File: src/rtl/face_pkg.sv
// Shared types and defaults for the face bounding-box pipeline: image geometry,
// FSM encoding and the min/max/count accumulator record.
package face_pkg;

    localparam int IMG_WIDTH  = 256;
    localparam int IMG_HEIGHT = 256;
    localparam int DEPTH      = 8;
    localparam int COORD_W    = 8;
    localparam int COUNT_W    = 17;
    localparam int MIN_PIXELS = 64;

    typedef logic [COORD_W-1:0] coord_t;
    typedef logic [COUNT_W-1:0] count_t;

    typedef enum logic [1:0] {
        ST_IDLE   = 2'd0,
        ST_ACCUM  = 2'd1,
        ST_FINISH = 2'd2
    } state_e;

    typedef struct packed {
        coord_t xmin;
        coord_t xmax;
        coord_t ymin;
        coord_t ymax;
        count_t count;
    } bbox_acc_t;

    // Start-of-frame value: min fields at all-ones so the first face pixel always wins.
    localparam bbox_acc_t ACC_INIT = '{xmin: '1, xmax: '0, ymin: '1, ymax: '0, count: '0};

    function automatic bbox_acc_t acc_update(bbox_acc_t acc, coord_t x, coord_t y);
        bbox_acc_t r;
        r       = acc;
        r.xmin  = (x < acc.xmin) ? x : acc.xmin;
        r.xmax  = (x > acc.xmax) ? x : acc.xmax;
        r.ymin  = (y < acc.ymin) ? y : acc.ymin;
        r.ymax  = (y > acc.ymax) ? y : acc.ymax;
        r.count = acc.count + 1'b1;
        return r;
    endfunction

endpackage

File: src/rtl/raster_pos_counter.sv
// Raster x/y position tracker: reports the coordinate of the pixel presented this
// cycle (sof forces 0,0), flags the last pixel of the frame and advances on en_i.
module raster_pos_counter
    import face_pkg::*;
#(
    parameter int WIDTH  = IMG_WIDTH,
    parameter int HEIGHT = IMG_HEIGHT
) (
    input  logic   clk,
    input  logic   rst_n,
    input  logic   en_i,
    input  logic   sof_i,
    output coord_t x_o,
    output coord_t y_o,
    output logic   last_o
);

    coord_t x_q, x_d;
    coord_t y_q, y_d;

    // NOTE: every always_comb output gets a default first so no latch is inferred.
    always_comb begin
        x_o    = sof_i ? '0 : x_q;
        y_o    = sof_i ? '0 : y_q;
        last_o = (x_o == COORD_W'(WIDTH - 1)) && (y_o == COORD_W'(HEIGHT - 1));
        x_d    = x_q;
        y_d    = y_q;
        if (en_i) begin
            if (x_o == COORD_W'(WIDTH - 1)) begin
                x_d = '0;
                y_d = last_o ? '0 : y_o + 1'b1;
            end else begin
                x_d = x_o + 1'b1;
                y_d = y_o;
            end
        end
    end

    // NOTE: state registers use non-blocking assignments; reset is sampled on the clock edge.
    always_ff @(posedge clk) begin
        if (!rst_n) begin
            x_q <= '0;
            y_q <= '0;
        end else begin
            x_q <= x_d;
            y_q <= y_d;
        end
    end

endmodule

File: src/rtl/face_bbox_extract.sv
// Per-frame face bounding box, pixel count and face_found decision computed from a
// raster-order skin-mask stream and the face_reader centroid.
module face_bbox_extract #(
    parameter int IMG_WIDTH  = face_pkg::IMG_WIDTH,
    parameter int IMG_HEIGHT = face_pkg::IMG_HEIGHT,
    parameter int DEPTH      = face_pkg::DEPTH,
    parameter int MIN_PIXELS = face_pkg::MIN_PIXELS
) (
    input  logic                        clk,
    input  logic                        rst_n,
    input  logic [DEPTH-1:0]            mask_in,
    input  logic                        mask_valid,
    input  logic                        mask_sof,
    input  logic [face_pkg::COORD_W-1:0] centroid_x,
    input  logic [face_pkg::COORD_W-1:0] centroid_y,
    input  logic                        centroid_valid,
    output logic [face_pkg::COORD_W-1:0] bbox_xmin,
    output logic [face_pkg::COORD_W-1:0] bbox_xmax,
    output logic [face_pkg::COORD_W-1:0] bbox_ymin,
    output logic [face_pkg::COORD_W-1:0] bbox_ymax,
    output logic [face_pkg::COUNT_W-1:0] pix_count,
    output logic                        face_found,
    output logic                        result_valid,
    output logic                        busy
);
    import face_pkg::*;

    if (IMG_WIDTH > 256 || IMG_HEIGHT > 256) begin : g_size_check
        $error("face_bbox_extract: image dimensions exceed 8-bit coordinates");
    end

    state_e    state_q, state_d;
    bbox_acc_t acc_q, acc_d, acc_base;
    bbox_acc_t res_q;
    logic      found_q, found_d;
    logic      result_valid_q;
    logic      accept, start, last_pix, face_pix;
    coord_t    cur_x, cur_y;

    // A sof pixel is taken in IDLE or ACCUM; in ACCUM it abandons the frame in flight.
    assign accept   = mask_valid && ((state_q == ST_ACCUM) || (state_q == ST_IDLE && mask_sof));
    assign start    = accept && mask_sof;
    assign face_pix = |mask_in;

    raster_pos_counter #(
        .WIDTH  (IMG_WIDTH),
        .HEIGHT (IMG_HEIGHT)
    ) u_pos (
        .clk    (clk),
        .rst_n  (rst_n),
        .en_i   (accept),
        .sof_i  (start),
        .x_o    (cur_x),
        .y_o    (cur_y),
        .last_o (last_pix)
    );

    always_comb begin
        acc_base = start ? ACC_INIT : acc_q;
        acc_d    = acc_q;
        if (accept) begin
            acc_d = face_pix ? acc_update(acc_base, cur_x, cur_y) : acc_base;
        end
    end

    assign found_d = (acc_q.count >= COUNT_W'(MIN_PIXELS)) && centroid_valid
                  && (acc_q.xmin <= centroid_x) && (centroid_x <= acc_q.xmax)
                  && (acc_q.ymin <= centroid_y) && (centroid_y <= acc_q.ymax);

    always_ff @(posedge clk) begin
        if (!rst_n) begin
            state_q <= ST_IDLE;
        end else begin
            state_q <= state_d;
        end
    end

    always_comb begin
        state_d = state_q;
        case (state_q)
            ST_IDLE:   if (accept) state_d = last_pix ? ST_FINISH : ST_ACCUM;
            ST_ACCUM:  if (accept && last_pix) state_d = ST_FINISH;
            ST_FINISH: state_d = ST_IDLE;
            default:   state_d = ST_IDLE;
        endcase
    end

    always_comb begin
        busy = (state_q != ST_IDLE);
    end

    // Accumulators are only a few registers, so they are cleared by reset like everything else.
    always_ff @(posedge clk) begin
        if (!rst_n) begin
            acc_q          <= ACC_INIT;
            res_q          <= '0;
            found_q        <= 1'b0;
            result_valid_q <= 1'b0;
        end else begin
            acc_q          <= acc_d;
            result_valid_q <= (state_q == ST_FINISH);
            if (state_q == ST_FINISH) begin
                res_q   <= (acc_q.count == '0) ? '0 : acc_q;
                found_q <= found_d;
            end
        end
    end

    assign bbox_xmin    = res_q.xmin;
    assign bbox_xmax    = res_q.xmax;
    assign bbox_ymin    = res_q.ymin;
    assign bbox_ymax    = res_q.ymax;
    assign pix_count    = res_q.count;
    assign face_found   = found_q;
    assign result_valid = result_valid_q;

endmodule

File: config.mk
export PLATFORM = asap7
export DESIGN_NAME = face_bbox_extract
export DESIGN_NICKNAME = d
export VERILOG_FILES = /design/src/rtl/face_pkg.sv /design/src/rtl/raster_pos_counter.sv /design/src/rtl/face_bbox_extract.sv
export SDC_FILE = /design/constraint.sdc
export NUM_CORES = 1
export LEC_CHECK = 0
export CORE_ASPECT_RATIO = 1.2
export CORE_MARGIN = 0.75
export CORE_UTILIZATION = 43
export CORNER = TC
export CTS_CLUSTER_DIAMETER = 25
export DETAILED_ROUTE_END_ITERATION = 12
export DONT_BUFFER_PORTS = 1
export PLACE_DENSITY = 0.71
export SLEW_MARGIN = 20
export SYNTH_ARGS = -nofsm -noshare
export SYNTH_HDL_FRONTEND = slang
export SYNTH_SLANG_ARGS = --single-unit
File: constraint.sdc
# times in ps, capacitances in fF
create_clock -name clk -period 390 [get_ports clk]
set_input_delay 78 -clock clk [delete_from_list [all_inputs] [get_ports clk]]
set_output_delay 78 -clock clk [all_outputs]
set_load 2 [all_outputs]
==> flow_summary.ini, run 1 <==
[worst_setup_path]
worstReg2RegEnd = acc_q[18]
r2r-start = state_q[1]
worstPathRequired_ps = 461
end_kind = register
crit_arrival_ps = 428
rr_worst_depth = 8
path_max_fanout = 15
setup.worst_path.start = state_q[1]
path_class = reg -> reg
critPathLaunchType = register
reg2reg_setup_slack_ps = 32

[synth]
ys_types = 39
ys_top_cells_by_area = DFFHQNx1 35%, AND2x2 6.1%, OA211x2 5.4%
synth_fa_ha_area_share_pct = 1.343
synthSimpleGateAreaFrac_pct = 24.16
synth_xor_area_share_pct = 7.581
synth_comb_area_leader = simple AND/OR/NAND/NOR gates
synth-async-reset-ratio_pct = 0
synth_warnings = 1
synth_top_area_share_pct = 35.22
synth.most_common_cell = DFFHQNx1
synth-seq-cells = 118
synthFlopType = DFFHQNx1
synth_top_area_cell = DFFHQNx1
synth_compound_area_share_pct = 23.19
seq_area_frac_synth_pct = 35.22
syn_inst = 761
synthTopCellsByCount = 118 x DFFHQNx1, 93 x INVx1, 68 x AND2x2
syn_area_per_cell_um2 = 0.1284
syn_area_um2 = 97.70
syn_nets = 790

[die]
dieHeight_um = 18.01
ioPinCount = 81
die-area_um2 = 274.9
core_um2 = 222.2
num_rows = 60
die_width_um = 15.26
initial_utilization_pct = 43.97

[worst_hold_path]
hold_start = rst_n
hold_path_class = in -> reg
holdPathStages = 1
whs_endpoint = bbox_xmin[6]

[drt]
route.detailed.wl_per_inst_um = 2.257
vias = 6854
first_pass_iters = 4
viasPerCell = 7.684
drt_wl_total_um = 2013
drc = 0
drt_iter0_drc = 177
ant_nets = 0

[power]
ir_worst_vdd_mv = 3.386
p_leak_uw = 0.1073
p_per_area_mw_per_mm2 = 8830

[finish]
design_area_um2 = 106.9
flow.area_growth_from_synthesis_pct = 9.371
final_nets = 788
drive_gt1_share_pct = 36.92
instances_no_fill = 892
antenna_cells = 0

[timing]
post-route-period-util_pct = 91.69
max_freq_mhz = 2796
setup_viol = 0
setup_tns_ps = 0
fin_skew_ps = 6.541
fin_crit_ps = 357.6
worst_slew_pin_slew_ps = 119.5
finalHoldViolations = 0
rsz0062_at_grt = no
holdWs_ps = 4.065
finalMaxSlewViolations = 0
slew_headroom_pct = 62.65

[cts]
cts_tree = built
clkTransAtPathRegs_ps = 15
insertion_delay_ps = 85
cts-root-buf = BUFx4
clockBufferDepth = 2
cts_resized = 0
htreeDepth = 4
clock_sinks = 118
numCtsBuffers = 17

[global_route]
grt_overflow = 0
grt_pass1_wl_um = 3137
track_usage_pct = 9.023
grt_max_degree = 98
grt_pass1_vias = 6190

[placement]
finalWeightedCongestion = 0.5496
hpwl_um = 1457
place_inst = 859
io_buffers = 0
dpl_cell_area_um2 = 100.1

[run]
cap_violations = 0

[status]
status = completed
[sequential cells by signal, indices dropped and copies added, names as in the netlist]
name	count
acc_q	49
pix_count	17
bbox_xmax	8
bbox_xmin	8
bbox_ymax	8
bbox_ymin	8
u_pos.x_q	8
u_pos.y_q	8
state_q	2
face_found	1
result_valid	1
[how the worst max path moves through the flow]
stage / cells after the start / end
final: 8 / acc_q[18]
after detailed placement: 8 / acc_q[18]
after global routing: 8 / acc_q[20]
after global placement: 8 / acc_q[17]
after floorplan: 8 / acc_q[11]
after CTS: 8 / acc_q[23]
[cell usage in the layout (no fill, tap or decap), types with 6 or more instances in the layout]
cell type,count
INVx1,93
DFFHQNx1,118
OA211x2,45
OR5x1,9
NAND2x1,37
AOI22x1,7
OR2x2,22
NOR2x1,21
AO21x1,25
AO221x1,7
OR3x1,31
BUFx3,34
AND2x2,68
XOR2x2,16
BUFx10,20
AOI211x1,9
MAJx2,10
AND4x1,15
OAI22x1,34
OR4x1,16
XNOR2x2,28
OA21x2,16
AO32x1,6
AO22x1,10
AND3x1,32
[stage by stage]
step / total power, uW / setup slack (ps) / utilization, %
after floorplan: 459.3 / 32.43 / -
after global placement: 462.4 / 13.31 / 45.07
after detailed placement: 462.4 / 9.088 / 45.07
after CTS: 945.3 / 33.26 / 48.09
after global routing: 961.4 / 23.27 / 48.09
final: 943.6 / 32.40 / 48.09
[kinds of logic (layout without fill, tap and decap cells)]
| family | Yosys count | in the layout |
|---|---|---|
| AO/OA/AOI/OAI | 179 | 179 |
| XOR/XNOR | 46 | 46 |
| adder cells (fa/ha/maj) | 10 | 10 |
| buffers and inverters | 150 | 161 |
| flip-flops | 118 | 118 |
| AND/OR/NAND/NOR | 258 | 258 |
[cell type report]
type | instances | area, um2
clock buffers | 27 | 6.036
clock inverters | 5 | 0.6124
fillers | 1056 | 115.3
inverters | 93 | 4.068
multi-input cells | 493 | 54.98
flip-flops and latches | 118 | 34.41
well taps | 120 | 3.499
repair buffers | 36 | 3.251
[critical path, stage by stage (launching register included)]
cell and delay, ps:
DFFHQNx1 54, AND3x1 40, BUFx3 43, OR3x1 35, MAJx2 29, MAJx2 27
OA211x2 47, NOR2x1 31, OA211x2 35
[timing repair]
| action | 4_1_cts | 5_1_grt |
|---|---|---|
| hold buffers | 1 | 0 |
| setup buffers | 0 | 0 |
| endpoints found under the hold margin | 2 | 0 |
[report_power, final]
part           total (uW)  leakage [uW]  switching [uW]  internal, uW
sequential            381        0.0259            12.0           369
combinational        71.2        0.0718            34.5          36.6
clock                 491       0.00961             161           330
total                 944         0.107             207           736
[per-layer routing]
metal	global-route usage (%)	share of wire, %	up-vias	wire length, um
M6	0	0	0	0
M7	0	0	-	0
M3	17.92	49	378	992
M2	20.55	39	3772	783
M5	2.247	2.0	0	41
M4	3.358	9.7	59	195
M1	-	-	2645	-
Power figures use the tool's default switching activity.
==> inputs of run 2 (changes only) <==
--- a/config.mk
+++ b/config.mk
@@ -5,14 +5,16 @@
 export SDC_FILE = /design/constraint.sdc
 export NUM_CORES = 1
 export LEC_CHECK = 0
+export CELL_PAD_IN_SITES_DETAIL_PLACEMENT = 2
+export CELL_PAD_IN_SITES_GLOBAL_PLACEMENT = 2
 export CORE_ASPECT_RATIO = 1.2
 export CORE_MARGIN = 0.75
-export CORE_UTILIZATION = 43
+export CORE_UTILIZATION = 42
 export CORNER = TC
 export CTS_CLUSTER_DIAMETER = 25
 export DETAILED_ROUTE_END_ITERATION = 12
 export DONT_BUFFER_PORTS = 1
-export PLACE_DENSITY = 0.71
+export PLACE_DENSITY = 0.93
 export SLEW_MARGIN = 20
 export SYNTH_ARGS = -nofsm -noshare
 export SYNTH_HDL_FRONTEND = slang
==> run 2 against run 1 <==
First-iteration DRC count fell by 11%. Die area rose by 2.2%. Cell count fell by 0.56%. Non-clock buffer count fell by 7. Register-to-register slack got worse by 13 ps. Routed wire length rose by 31%. Critical path type unchanged.
==> flow_summary.ini, run 2 (same netlist as run 1, synthesis figures left out) <==
[finish]
final_cell_mix = 118 x DFFHQNx1, 93 x INVx1, 68 x AND2x2, 45 x OA211x2, 37 x NAND2x1
final_nets = 781
flow.area_growth_from_synthesis_pct = 9.521
antenna_cells = 0
regMostFlops = acc_q
fillerInstances = 1364
drive_gt1_share_pct = 36.34
layout_commonest_cell = DFFHQNx1
largest_reg_flops = 49
design_area_um2 = 107.0

[drt]
drt-m2-wl_um = 980
drt_iter0_drc = 157
first_pass_iters = 4
dr_wl_m4_um = 182
ant_nets = 0
drt_wl_total_um = 2635
viasPerCell = 8.105
m3_length_um = 1398
route.detailed.wl_per_inst_um = 2.971
drc = 0
vias = 7189

[global_route]
grt_max_degree = 99
grt_pass1_wl_um = 4025
track_usage_pct = 11.47
grt_pass1_vias = 7098
grt_overflow = 0

[power]
p_per_area_mw_per_mm2 = 9358
p_leak_uw = 0.1078
ir_worst_vdd_mv = 3.020

[timing]
fin_skew_ps = 5.737
setup_tns_ps = 0
finalMaxSlewViolations = 0
post-route-period-util_pct = 95.06
rsz0062_at_grt = no
fin_crit_ps = 370.7
worst_slew_pin_slew_ps = 131.0
finalHoldViolations = 0
slew_headroom_pct = 59.05
max_freq_mhz = 2697
setup_viol = 0

[worst_setup_path]
reg2reg_setup_slack_ps = 19
crit_arrival_ps = 440
end_kind = register
path_max_fanout = 5
path_class = reg -> reg
critPathLaunchType = register
rr_worst_depth = 7
worstPathRequired_ps = 459

[cts]
postCtsHoldBufs = 0
cts_tree = built
cts_setup_buffers = 0
cts-root-buf = BUFx4
numCtsBuffers = 17
clkTransAtPathRegs_ps = 15
htreeDepth = 4
insertion_delay_ps = 85
cts_resized = 0
clockBufferDepth = 2
clock_sinks = 118

[die]
die-area_um2 = 280.8
ioPinCount = 81
dieHeight_um = 18.21
num_rows = 61
initial_utilization_pct = 42.74
die_width_um = 15.42
core_um2 = 228.6

[placement]
dpl_cell_area_um2 = 99.84
io_buffers = 0
hpwl_um = 1768
finalWeightedCongestion = 0.5577

[worst_hold_path]
holdPathStages = 1
hold_path_class = in -> reg

[run]
cap_violations = 0

[status]
status = completed
## run 2: cell count changes in the layout (fill, tap and decap cells not counted), sizes merged
| cell | change |
|---|---|
| CKINVDC | -1 |
| INV | -1 |
| BUF | -5 |
## run 2: final cells by class
cell class	instances	area, um2	area share [%]
tap	122	3.558	3.325
clock buffer	29	6.911	6.459
clock inverter	3	0.2479	0.2316
multi-input combinational	493	54.98	51.38
timing repair buffer	29	2.829	2.643
sequential	118	34.41	32.16
inverter	93	4.068	3.802
## run 2: per-stage QoR
| step | hold WS, ps | utilization, % | worst slack, ps | std cells | total power [uW] |
|---|---|---|---|---|---|
| after floorplan | 59.14 | - | 32.43 | 761 | 459.3 |
| after global placement | 67.35 | 43.68 | 15.35 | 855 | 463.2 |
| after detailed placement | 67.96 | 43.68 | 13.49 | 855 | 465.3 |
| after CTS | 0.3496 | 46.81 | 21.24 | 887 | 1003 |
| after global routing | 0.9711 | 46.81 | 10.86 | 887 | 1018 |
| final | 6.018 | 46.81 | 19.26 | 887 | 1001 |
## run 2: critical path: stages (launching register included)
cell and delay, ps:
DFFHQNx1 66, OR3x1 48, OR4x1 53, OR3x1 37, OR5x1 59, OR3x1 37
XOR2x2 35, AND2x2 20
## run 2: worst paths after layout
kind	start	to
setup / recovery	acc_q[2]	acc_q[11]
hold / removal	rst_n	acc_q[6]
setup reg to reg	acc_q[2]	acc_q[11]
hold reg to reg	acc_q[25]	acc_q[25]
## run 2: per-layer routing
metal,part of all wire (%),global-route usage (%)
M7,0,0
M6,0,0
M5,2.8,2.942
M4,6.9,3.137
M3,53,25.72
M2,37,23.63
## run 2: report_power, final
group	internal [uW]	leakage, uW	total (uW)	switching (uW)
clock	379	0.0109	545	165
sequential	369	0.0259	382	12.3
combinational	37.0	0.0710	75.2	38.1
total	785	0.108	1000	216
